## src/rtl/lstm_seq_driver.sv

```systemverilog
// LSTM node initiator: buffers gate quadruples in a FIFO, issues one timestep
// at a time to an LSTM_node, feeds h_t back as recurrent input and streams it out.
module lstm_seq_driver #(
  parameter int         DW        = 16,
  parameter int         DEPTH     = 8,
  parameter int         LEN_W     = 8,
  parameter int         TIMEOUT   = 64,
  parameter logic [1:0] RUN_CODE  = 2'b01,
  parameter logic [1:0] IDLE_CODE = 2'b00,
  parameter logic [1:0] DONE_CODE = 2'b11
) (
  input  logic             clock,
  input  logic             reset,
  input  logic             start,
  input  logic [LEN_W-1:0] seq_len,
  input  logic             in_valid,
  output logic             in_ready,
  input  logic [4*DW-1:0]  in_gates,
  output logic [DW-1:0]    node_in_i,
  output logic [DW-1:0]    node_in_c,
  output logic [DW-1:0]    node_in_f,
  output logic [DW-1:0]    node_in_o,
  output logic [DW-1:0]    node_recu_in,
  output logic [1:0]       node_status_in,
  input  logic [1:0]       node_status_out,
  input  logic [DW-1:0]    node_out,
  input  logic [DW-1:0]    node_recu_out,
  output logic             out_valid,
  input  logic             out_ready,
  output logic [DW-1:0]    out_data,
  output logic [LEN_W-1:0] out_step,
  output logic             busy,
  output logic             done,
  output logic             error
);
  localparam int AW = $clog2(DEPTH);
  localparam int TW = $clog2(TIMEOUT + 1);

  localparam logic [2:0] S_IDLE  = 3'd0;
  localparam logic [2:0] S_ISSUE = 3'd1;
  localparam logic [2:0] S_WAIT  = 3'd2;
  localparam logic [2:0] S_CAPT  = 3'd3;
  localparam logic [2:0] S_DONE  = 3'd4;

  logic [2:0]                  state;
  logic [DEPTH-1:0][4*DW-1:0]  mem;
  logic [AW:0]                 wptr, rptr;
  logic                        full, empty, push, pop;
  logic [LEN_W-1:0]            len_q, step, step_nx;
  logic [DW-1:0]               h_prev;
  logic [TW-1:0]               tcnt;

  // Extra pointer MSB distinguishes full from empty when the indices match.
  assign full     = (wptr[AW] != rptr[AW]) && (wptr[AW-1:0] == rptr[AW-1:0]);
  assign empty    = (wptr == rptr);
  assign in_ready = !full;
  assign push     = in_valid && !full;
  assign pop      = (state == S_ISSUE) && !empty;
  assign busy     = (state != S_IDLE);
  assign done     = (state == S_DONE);
  assign out_step = step;
  assign step_nx  = step + LEN_W'(1);

  always_ff @(posedge clock)
    if (push) mem[wptr[AW-1:0]] <= in_gates;

  always_ff @(posedge clock) begin
    if (reset) begin
      wptr <= '0;
      rptr <= '0;
    end else begin
      if (push) wptr <= wptr + (AW+1)'(1);
      if (pop)  rptr <= rptr + (AW+1)'(1);
    end
  end

  always_ff @(posedge clock) begin
    if (reset) begin
      state          <= S_IDLE;
      len_q          <= '0;
      step           <= '0;
      h_prev         <= '0;
      tcnt           <= '0;
      node_in_i      <= '0;
      node_in_c      <= '0;
      node_in_f      <= '0;
      node_in_o      <= '0;
      node_recu_in   <= '0;
      node_status_in <= IDLE_CODE;
      out_valid      <= 1'b0;
      out_data       <= '0;
      error          <= 1'b0;
    end else begin
      // RUN is a single-cycle launch; every other cycle drives IDLE.
      node_status_in <= IDLE_CODE;
      case (state)
        S_IDLE: if (start) begin
          error  <= 1'b0;
          len_q  <= seq_len;
          step   <= '0;
          h_prev <= '0;
          state  <= (seq_len == '0) ? S_DONE : S_ISSUE;
        end
        S_ISSUE: if (!empty) begin
          {node_in_i, node_in_c, node_in_f, node_in_o} <= mem[rptr[AW-1:0]];
          node_recu_in   <= h_prev;
          node_status_in <= RUN_CODE;
          tcnt           <= '0;
          state          <= S_WAIT;
        end
        S_WAIT: begin
          // A DONE arriving on the expiry cycle still wins over the timeout.
          if (node_status_out == DONE_CODE) begin
            out_data  <= node_out;
            h_prev    <= node_recu_out;
            out_valid <= 1'b1;
            state     <= S_CAPT;
          end else if (tcnt == TW'(TIMEOUT - 1)) begin
            error <= 1'b1;
            state <= S_IDLE;
          end else begin
            tcnt <= tcnt + TW'(1);
          end
        end
        S_CAPT: if (out_ready) begin
          out_valid <= 1'b0;
          step      <= step_nx;
          state     <= (step_nx == len_q) ? S_DONE : S_ISSUE;
        end
        S_DONE:  state <= S_IDLE;
        default: state <= S_IDLE;
      endcase
    end
  end
endmodule
```

## config.mk

```make
export PLATFORM = asap7
export DESIGN_NAME = lstm_seq_driver
export DESIGN_NICKNAME = d
export VERILOG_FILES = /design/src/rtl/lstm_seq_driver.sv
export SDC_FILE = /design/constraint.sdc
export NUM_CORES = 1
export LEC_CHECK = 0
export BUFFER_PORTS_ARGS = -buffer_cell BUFx2_ASAP7_75t_R
export CAP_MARGIN = 20
export CORE_UTILIZATION = 29
export CORNER = WC
export DETAILED_ROUTE_END_ITERATION = 7
export GPL_ROUTABILITY_DRIVEN = 0
export PLACE_DENSITY_LB_ADDON = 0.05
export REMOVE_ABC_BUFFERS = 1
export SLEW_MARGIN = 5
export SYNTH_ARGS = -nofsm -noshare
export SYNTH_HDL_FRONTEND = slang
export SYNTH_SLANG_ARGS = --single-unit
```

## constraint.sdc

```tcl
# times in ps, capacitances in fF
create_clock -name clock -period 550 [get_ports clock]
set_clock_uncertainty 20 [all_clocks]
set_input_delay 82.5 -clock clock [delete_from_list [all_inputs] [get_ports clock]]
set_output_delay 82.5 -clock clock [all_outputs]
set_load 1 [all_outputs]
```

==> results by group, run 1 <==
Run status
  • Outcome: complete, no violations

Place
  • Cells after DPL: 3837
  • Dpl ws: 18.60 ps
  • HPWL after DPL: 6565 µm
  • Port bufs: 220

Timing
  • Tmin final: 532.8 ps
  • Worst slew pin tran: 203.8 ps
  • Setup ws final: 17.24 ps
  • Unrepaired setup endpoints after global routing: yes
  • Relative slew slack: 0.3633
  • Final setup fails: 0
  • Highest achievable clock rate: 1.877 GHz
  • Final hold violations: 0
  • Fin crit share: 0.9687
  • Fin. max-slew vios: 0
  • Final hold slack: 20.00 ps

Final layout
  • Final core utilization: 0.3213
  • Share of cells above drive strength 1: 0.2878
  • Fin cells: 4118
  • Sequential Area: 192.8 µm²
  • Fillers: 6842
  • Area grow syn2layout: 10.26%
  • Fin nets: 3839
  • Antenna cell count: 0
  • Area occupied by multi-input gates: 195.2 µm²

Critical path
  • Critical R2R Launch: rptr[2]
  • Maximum fanout along the worst path: 28
  • Required time worst endpoint: 658 ps
  • Setup CP Type: flip-flop to flip-flop
  • Setup crit start: rptr[2]
  • CP arrival: 641 ps
  • CP endpoint kind: flip-flop
  • Worst Setup Start Kind: flip-flop

Power
  • Sequential power share: 0.471
  • Pwr Density: 7716 mW/mm²
  • Net Sw Frac: 0.2743
  • Combinational Power Share: 0.283
  • VDD IR max: 3151 µV
  • P_leak: 6024 nW
  • Clock group share of total power: 0.246
  • Switching power: 1.015 mW
  • P_int: 2.680 mW

Clock tree
  • Worst-Skew Late Latency: 143 ps
  • H-tree depth: 2
  • CTS clk-pin slew, worst paths: 22 ps
  • CTS tree: built
  • Clk buf depth: 3
  • Clock sinks: 661
  • Root buffer cell: BUFx8
  • Num CTS Buffers: 43

Global route
  • Grt ovf: 0
  • Vias in the first global route: 27011
  • Largest net degree at the start of global routing: 78
  • First-pass GRT wire length: 15690 µm
  • All-Layer GR Usage: 0.07455

Logic synthesis
  • Yosys reg bits: 661
  • Yosys warning count: 1
  • Synth Instances: 3504
  • Distinct cell type count after synthesis: 34
  • Sequential cell area fraction in the yosys report: 0.4431
  • Mapped cell area: 435.0 µm²
  • Mean Syn Cell Area: 0.1241 µm²

Routing
  • M2 Routed Length: 4773 µm
  • DR WL M4: 633 µm
  • Drt first pass iters: 4
  • Final wirelength: 10490 µm
  • Drt via density: 7.053
  • M3 WL post-DR: 4868 µm
  • # DRC: 0
  • Initial DRC Count: 655
  • Vias: 29045
  • Detail Route Antenna Nets: 0
  • DR WL/cell: 2.546 µm

Worst hold path
  • HP Start: in_gates[28]
  • Worst Hold Class: input port to flip-flop

Floorplanning
  • Die height: 40.73 µm
  • Initial Util: 0.2914
  • Die area: 0.001659 mm²
  • Num ports: 222
  • Die width: 40.73 µm
  • Row cnt: 143
  • Core ar.: 0.001493 mm²

Job
  • Max-cap viol count: 0
## Yosys cell counts, drive strengths merged
cell type,number,area (µm²)
DFFHQN,661,192.7
AO21,597,52.23
NOR2,523,45.75
INV,401,17.54
BUF,374,29.50
OA211,364,42.46
NAND2,292,25.54
OR3,139,12.17
AND2,26,2.274
AND3,24,2.100
OR2,19,1.691
OAI22,16,2.333
OA21,12,1.225
OR4,11,1.166
XNOR2,11,1.779
XOR2,10,1.604
AND4,5,0.5103
AOI21,5,0.5832
OR5,4,0.4666
AO32,2,0.2333
OAI21,2,0.2333
AND5,1,0.1166
AO221,1,0.1458
AO31,1,0.2333
AOI211,1,0.1750
NAND3,1,0.1604
TIELO,1,0.04374
## per-stage QoR
stage	TNS [ps]	area, µm²	power (mW)
after floorplan	-1984770	405.5	2.666
after global placement	0	446.7	2.813
after detailed placement	0	446.7	2.817
after CTS	0	479.0	3.741
after global routing	-12.57	479.7	3.846
final	0	479.7	3.701
## repair_timing
| item | in CTS | in global routing |
|---|---|---|
| setup buffers | 1 | 3 |
| hold buffers | 200 | 0 |
| cloned | 0 | 0 |
| hold endpoints to repair | 560 | 0 |
| endpoints found under the setup margin | 1 | 46 |
| gates resized for setup | 1 | 14 |
| pin swaps | 2 | 2 |
## kinds of logic (layout without fill, tap and decap cells)
kind of cell           count (synthesis)  count (layout)  synth area share
AND/OR/NAND/NOR                     1045            1045            0.2114
AO/OA/AOI/OAI                       1001            1001            0.2295
buffers and inverters                775            1031            0.1081
flip-flops                           661             661            0.4431
XOR/XNOR                              21              21          0.007776
other                                  1               1         0.0001005
## path summary, 6_finish.rpt
check             cells after the start  endpoint  slack [ps]
hold reg to reg                       2     error          82
hold / removal                        4  mem[220]          20
setup / recovery                      8   mem[38]          17
setup reg to reg                      8   mem[38]          17
## power by group through the flow
stage / registers (mW) / logic, mW / clock network, mW
final: 1.74 / 1.05 / 0.911
after global routing: 1.76 / 1.12 / 0.970
after CTS: 1.75 / 1.06 / 0.934
after detailed placement: 1.78 / 1.03 / 0
after global placement: 1.78 / 1.03 / 0
after floorplan: 1.78 / 0.885 / 0
## final cells by class
class | instances | area share
Tie cell | 1 | 0.00009119
Clock inverter | 2 | 0.0008207
Inverter | 401 | 0.03687
Clock buffer | 75 | 0.03599
Timing Repair Buffer | 553 | 0.09551
Multi-Input combinational cell | 2067 | 0.4069
Sequential cell | 661 | 0.4020
Tap cell | 358 | 0.02176
## cells in the final DEF (no fill, tap or decap), drive strengths merged
cell	count
OAI21	2
INV	402
AND3	24
OAI22	16
OA211	364
OR4	11
DFFHQN	661
NAND3	1
AND5	1
CKINVDC	1
TIELO	1
AO221	1
AND4	5
OA21	12
NOR2	523
BUF	628
AO21	597
OR2	19
NAND2	292
AOI21	5
OR5	4
XOR2	10
XNOR2	11
AO32	2
OR3	139
AND2	26
AO31	1
AOI211	1
## critical path, stage by stage (launching register included)
cell and delay [ps]:
DFFHQNx3 111, XOR2x2 61, OR4x1 46, AND3x1 58
AND3x1 55, BUFx6f 38, BUFx6f 52, NOR2x1 27
AO21x1 36
## per-layer routing
layer	vias to the layer above	GRT usage	part of all wire
M1	11811	-	-
M2	16083	0.1846	0.46
M3	985	0.1486	0.46
M4	166	0.01711	0.060
M5	0	0.01231	0.020
M6	0	0	0
M7	-	0	0
## registers in the layout (all words and copies together) (netlist names)
name,cells
out_data,16
error,1
mem,512
state,3
node_in_f,16
node_in_i,16
node_status_in,1
len_q,8
node_in_c,16
tcnt,7
rptr,4
out_step,8
h_prev,16
out_valid,1
node_in_o,16
node_recu_in,16
wptr,4
Power figures use the tool's default switching activity.
==> run 2: changes to the inputs <==
--- a/config.mk
+++ b/config.mk
@@ -7,7 +7,7 @@
 export LEC_CHECK = 0
 export BUFFER_PORTS_ARGS = -buffer_cell BUFx2_ASAP7_75t_R
 export CAP_MARGIN = 20
-export CORE_UTILIZATION = 29
+export CORE_UTILIZATION = 55
 export CORNER = WC
 export DETAILED_ROUTE_END_ITERATION = 7
 export GPL_ROUTABILITY_DRIVEN = 0
==> run 2 against run 1 <==
The flow now finishes with violations (negative setup slack). Combinational power barely moved. First-iteration DRC count rose by 1.8%. Sequential share of layout area is 0.42 points higher. Via count grew 0.83%. Wire length fell by 16%. Die area fell by 45%. Register-to-register slack got worse by 20 ps. Cell count fell by 3.3%. Power decreased by 1.2%. Clock power decreased by 4.0%. Critical endpoint is now node_in_c[6]. Largest cell class unchanged. Highest routed layer unchanged.
==> results by group, run 2 (synthesized netlist as in run 1, its figures left out) <==
Run status
  • Outcome: finished with violations
  • Failing checks: negative setup slack

Timing
  • Fin crit share: 1.005 (+0.03634)
  • Tmin final: 552.7 ps (+19.99 ps)
  • Setup ws final: -2.747 ps (-19.99 ps)
  • Worst slew pin tran: 207.1 ps (+3.358 ps)
  • Final setup fails: 1 (+1)
  • Unrepaired setup endpoints after global routing: yes
  • Fin. max-slew vios: 0 (unchanged)
  • Highest achievable clock rate: 1.809 GHz (-3.6%)
  • Relative slew slack: 0.3528 (-0.01049)
  • Final hold violations: 0 (unchanged)

Worst hold path
  • Worst Hold Class: input port to flip-flop
  • Worst Hold Depth: 3 (-1)

Global route
  • GR M2 Demand/Resource: 0.2783 (+0.09368)
  • Vias in the first global route: 26271 (-2.7%)
  • Grt M4 use: 0.02122 (+0.004105)
  • Grt ovf: 0 (unchanged)
  • All-Layer GR Usage: 0.1140 (+0.03946)
  • GR peak layer: M2
  • GRT M3 Usage: 0.2376 (+0.08899)
  • First-pass GRT wire length: 13600 µm (-13%)
  • Largest net degree at the start of global routing: 79 (+1.3%)

Floorplanning
  • Die area: 907.4 µm² (-45%)
  • Die width: 30.12 µm (-26%)
  • Row cnt: 103 (-28%)
  • Die height: 30.12 µm (-26%)
  • Num ports: 222 (unchanged)
  • Initial Util: 0.5571 (+0.2657)
  • Core ar.: 780.9 µm² (-48%)

Power
  • Net Sw Frac: 0.2705 (-0.003803)
  • VDD IR max: 3651 µV (+16%)
  • P_int: 2.662 mW (-0.67%)
  • Sequential power share: 0.477 (+0.006)
  • Clock group share of total power: 0.239 (-0.007)
  • P_leak: 6004 nW (-0.33%)
  • Switching power: 0.9894 mW (-2.6%)
  • Combinational Power Share: 0.284 (about the same)
  • Pwr Density: 7704 mW/mm² (-0.16%)

Routing
  • DR WL M4: 781 µm (+23%)
  • # DRC: 0 (unchanged)
  • M2 Routed Length: 3584 µm (-25%)
  • Initial DRC Count: 667 (+1.8%)
  • Drt first pass iters: 4 (unchanged)
  • Detail Route Antenna Nets: 0 (unchanged)
  • DR WL/cell: 2.218 µm (-13%)
  • Drt via density: 7.351 (+4.2%)
  • M3 WL post-DR: 4304 µm (-12%)
  • Final wirelength: 8835 µm (-16%)
  • Vias: 29286 (+0.83%)

Final layout
  • Antenna cell count: 0 (unchanged)
  • Area grow syn2layout: 9.130%
  • Sequential Area: 192.8 µm² (unchanged)
  • Fillers: 4059 (-41%)
  • Most common cell after layout, fill and taps aside: DFFHQNx1
  • Max FFs per register: 512 (unchanged)
  • Fin cells: 3984 (-3.3%)
  • Commonest cells after routing, fill and taps aside: DFFHQNx1, AO21x1, NOR2x1
  • Fin nets: 3810 (-0.76%)
  • Area occupied by multi-input gates: 195.2 µm² (about the same)
  • Post-route cell area: 474.7 µm² (-1.0%)
  • Share of cells above drive strength 1: 0.2815 (-0.006231)

Clock tree
  • CTS tree: built
  • H-tree depth: 2 (unchanged)
  • Clock sinks: 661 (unchanged)
  • Worst-Skew Late Latency: 136 ps (-8 ps)
  • Clk buf depth: 3 (unchanged)
  • CTS clk-pin slew, worst paths: 27 ps (+5 ps)
  • Root buffer cell: BUFx8
  • Num CTS Buffers: 39 (-9.3%)

Critical path
  • CP cell instances: BUFx6f > BUFx6f > NAND2x1 > OA211x2 > OR3x1 > AO21x1 > OA211x2
  • Setup CP Type: flip-flop to flip-flop
  • Required time worst endpoint: 652 ps (-6 ps)
  • Reg2reg path depth: 7 (-1)
  • Max incr delay on CP: 95 ps (-16 ps)
  • Max stage delay cell, worst path: DFFHQNx3
  • Worst Setup Start Kind: flip-flop
  • CP arrival: 655 ps (+14 ps)
  • CP endpoint kind: flip-flop
  • Maximum fanout along the worst path: 63 (+130%)

Place
  • HPWL after DPL: 5505 µm (-16%)
  • DP Area: 443.2 µm² (-0.78%)
  • Port bufs: 220 (unchanged)
  • Cells after DPL: 3731 (-2.8%)

Job
  • Max-cap viol count: 0 (unchanged)
run 2: cell type report:
type	instances	share of cell area
tie cells	1	0.00009214
clock inverters	6	0.001781
repair buffers	528	0.09367
clock buffers	62	0.03400
multi-input cells	2067	0.4112
inverters	401	0.03722
flip-flops and latches	661	0.4062
well taps	258	0.01585
run 2: final timing paths:
kind | end | slack, ps | startpoint
worst max-delay path | node_in_c[6] | -3 | rptr[2]
worst min-delay path | mem[119] | 4 | in_gates[55]
worst max register to register | node_in_c[6] | -3 | rptr[2]
worst min register to register | error | 81 | error
run 2: metal layers:
| metal | vias up | part of all wire |
|---|---|---|
| M3 | 1425 | 0.49 |
| M1 | 11749 | - |
| M4 | 156 | 0.088 |
| M5 | 0 | 0.019 |
| M2 | 15956 | 0.41 |
| M6 | 0 | 0 |
| M7 | - | 0 |
run 2: through the flow:
stage / utilization / setup slack (ps) / hold WS (ps) / power [mW] / TNS, ps
final: 0.6079 / -2.747 / 4.023 / 3.657 / -2.747
after global routing: 0.6079 / -10.79 / 0.2278 / 3.769 / -15.39
after CTS: 0.6050 / 1.366 / 0.1714 / 3.667 / 0
after detailed placement: 0.5675 / 13.24 / 81.50 / 2.796 / 0
after global placement: 0.5675 / 12.56 / 81.43 / 2.785 / 0
after floorplan: - / -3384 / 53.82 / 2.666 / -1984770
run 2: what timing repair did:
item                                   in CTS  in global routing
resized for setup                           1                 24
setup endpoints to repair                   1                 93
setup buffers                               1                  0
pin swaps                                   1                  0
hold buffers                              167                 17
endpoints found under the hold margin     541                 31
run 2: critical path: cells and delay by family, from the launching register on:
kind	cells	cell delay, ps
buf+inv	2	146
compound gates	3	147
simple gates	2	78
flops	1	95
run 2: power groups by stage:
| stage | logic [mW] | clock network [mW] | registers (mW) |
|---|---|---|---|
| after global routing | 1.09 | 0.917 | 1.76 |
| after detailed placement | 1.01 | 0 | 1.78 |
| after floorplan | 0.885 | 0 | 1.78 |
| after global placement | 1.01 | 0 | 1.78 |
| final | 1.04 | 0.875 | 1.74 |
| after CTS | 1.04 | 0.885 | 1.75 |
==> run 3: changes to the inputs <==
--- a/config.mk
+++ b/config.mk
@@ -7,7 +7,9 @@
 export LEC_CHECK = 0
 export BUFFER_PORTS_ARGS = -buffer_cell BUFx2_ASAP7_75t_R
 export CAP_MARGIN = 20
-export CORE_UTILIZATION = 55
+export CELL_PAD_IN_SITES_DETAIL_PLACEMENT = 0
+export CELL_PAD_IN_SITES_GLOBAL_PLACEMENT = 1
+export CORE_UTILIZATION = 48
 export CORNER = WC
 export DETAILED_ROUTE_END_ITERATION = 7
 export GPL_ROUTABILITY_DRIVEN = 0
==> constraint.sdc (replaced) <==
# times in ps, capacitances in fF
create_clock -name clock -period 550 [get_ports clock]
set_clock_uncertainty 20 [all_clocks]
set_input_delay 165 -clock clock [delete_from_list [all_inputs] [get_ports clock]]
set_output_delay 165 -clock clock [all_outputs]
set_load 1 [all_outputs]
==> run 3 against run 2 <==
The flow still finishes with violations (negative setup slack). Count of clock-buffer cells in the layout rose by 5. Sequential share of layout area up 0.85 points. Power shrank 1.0%. Global-route usage shrank 1.1 points. Via count decreased by 2.8%. Largest cell class unchanged.
==> results by group, run 3 (synthesized netlist as in run 1, its figures left out) <==
Timing
  • Final hold violations: 0 (unchanged)
  • Final setup fails: 1 (unchanged)
  • Unrepaired setup endpoints after global routing: yes
  • Tmin final: 604.9 ps (+52.12 ps)
  • Fin crit share: 1.100 (+0.09476)
  • Worst slew pin tran: 186.3 ps (-20.86 ps)
  • Fin. max-slew vios: 0 (unchanged)
  • Setup ws final: -54.87 ps (-52.12 ps)
  • Highest achievable clock rate: 1.653 GHz (-8.6%)
  • Relative slew slack: 0.4179 (+0.06519)

Final layout
  • Antenna cell count: 0 (unchanged)
  • Commonest cells after routing, fill and taps aside: DFFHQNx1, AO21x1, NOR2x1
  • Fillers: 4628 (+14%)
  • Area grow syn2layout: 6.894%
  • Post-route cell area: 465.0 µm² (-2.0%)
  • Most common cell after layout, fill and taps aside: DFFHQNx1
  • Share of cells above drive strength 1: 0.2558 (-0.02575)
  • Max FFs per register: 512 (unchanged)
  • Sequential Area: 192.9 µm² (about the same)
  • Fin nets: 3671 (-3.6%)
  • Area occupied by multi-input gates: 195.4 µm² (+0.10%)

Power
  • Combinational Power Share: 0.285 (about the same)
  • Clock group share of total power: 0.233 (-0.006)
  • VDD IR max: 2571 µV (-30%)
  • Overall Power: 3.620 mW (-1.0%)
  • Switching power: 0.9816 mW (-0.79%)
  • Sequential power share: 0.482 (+0.005)
  • P_leak: 5910 nW (-1.6%)
  • Net Sw Frac: 0.2712 (+0.0006113)
  • Pwr Density: 7785 mW/mm² (+1.1%)
  • P_int: 2.633 mW (-1.1%)

Clock tree
  • CTS clk-pin slew, worst paths: 24 ps (-3 ps)
  • Worst-Skew Late Latency: 136 ps (about the same)
  • Num CTS Buffers: 39 (unchanged)
  • CTS tree: built
  • Clk buf depth: 3 (unchanged)
  • Clock sinks: 661 (unchanged)
  • CTS Hold Bufs: 0 (-100%)
  • Root buffer cell: BUFx8
  • H-tree depth: 2 (unchanged)

Routing
  • Drt via density: 7.359 (+0.11%)
  • Initial DRC Count: 586 (-12%)
  • M2 Routed Length: 3988 µm (+11%)
  • # DRC: 0 (unchanged)
  • Final wirelength: 9105 µm (+3.1%)
  • M3 WL post-DR: 4182 µm (-2.8%)
  • Detail Route Antenna Nets: 0 (unchanged)
  • Drt first pass iters: 4 (unchanged)
  • DR WL M4: 729 µm (-6.7%)
  • DR WL/cell: 2.355 µm (+6.2%)
  • Vias: 28456 (-2.8%)

Run status
  • Failing checks: negative setup slack
  • Outcome: finished with violations

Critical path
  • CP arrival: 420 ps (-235 ps)
  • Max incr delay on CP: 108 ps (+13 ps)
  • CP cell instances: XOR2x2 > OR4x1 > BUFx3 > BUFx6f
  • Required time worst endpoint: 365 ps (-287 ps)
  • Worst Setup Start Kind: flip-flop
  • CP endpoint kind: output pin
  • Setup CP Type: flip-flop to output pin
  • Maximum fanout along the worst path: 2 (-97%)
  • Max stage delay cell, worst path: DFFHQNx3

Floorplanning
  • Core ar.: 901.4 µm² (+15%)
  • Row cnt: 111 (+7.8%)
  • Die area: 0.001031 mm² (+14%)
  • Die height: 32.10 µm (+6.6%)
  • Initial Util: 0.4826 (-0.07449)
  • Die width: 32.10 µm (+6.6%)
  • Num ports: 222 (unchanged)

Global route
  • Vias in the first global route: 25474 (-3.0%)
  • Grt ovf: 0 (unchanged)
  • Largest net degree at the start of global routing: 90 (+14%)
  • First-pass GRT wire length: 13880 µm (+2.1%)
  • All-Layer GR Usage: 0.1031 (-0.01091)

Place
  • HPWL after DPL: 5858 µm (+6.4%)
  • DP Area: 446.7 µm² (+0.79%)
  • Port bufs: 220 (unchanged)

Worst hold path
  • Worst Hold Class: input port to flip-flop

Job
  • Max-cap viol count: 0 (unchanged)
run 3: area by class of cell:
type                       instances  share of cell area
multi-input combinational       2067              0.4202
sequential                       661              0.4147
clock buffer                      67             0.03393
clock inverter                     3           0.0004703
tap                              278             0.01743
inverter                         401             0.03800
timing repair buffer             389             0.07513
tie                                1          0.00009406
run 3: layer usage:
layer  up-vias  GRT usage
M7           -          0
M6           2          0
M5           2    0.01668
M4         137    0.02325
M3        1232     0.2029
M2       15610     0.2603
M1       11473          -
run 3: per-stage QoR:
step,setup slack (ps),hold slack [ps],util,instances,setup TNS (ps)
CTS,-68.25,47.11,0.5147,3864,-68.25
global placement,24.52,81.61,0.4955,3782,0
finish,-54.87,56.12,0.5158,3867,-54.87
floorplan,-3384,80.07,-,3130,-1988650
detailed placement,21.59,81.79,0.4955,3782,0
global route,-71.95,46.32,0.5158,3867,-75.99
run 3: final timing paths:
path                start  slack, ps  cells after the start       endpoint
min reg2reg         error         82                      2          error
min          in_gates[11]         56                      2        mem[11]
max reg2reg       rptr[2]          8                      8  node_in_f[14]
max               rptr[2]        -55                      4       in_ready
run 3: what timing repair did:
action / 4_1_cts / 5_1_grt
setup buffers: 12 / 3
pin swaps: 2 / 1
gates resized for setup: 14 / 30
endpoints found under the setup margin: 3 / 177
run 3: worst max-delay path, delay by kind of cell, from the launching register on:
kind                   cells  cell delay [ps]
AND/OR/NAND/NOR            1               66
flip-flops                 1              108
XOR/XNOR                   1               49
buffers and inverters      2               62
run 3: power by group through the flow:
| stage | combinational [mW] | sequential [mW] | clock [mW] |
|---|---|---|---|
| 4_1_cts | 1.04 | 1.75 | 0.856 |
| 3_5_place_dp | 1.02 | 1.78 | 0 |
| 2_1_floorplan | 0.885 | 1.78 | 0 |
| 6_report | 1.03 | 1.74 | 0.843 |
| 3_3_place_gp | 1.02 | 1.78 | 0 |
| 5_1_grt | 1.09 | 1.76 | 0.888 |
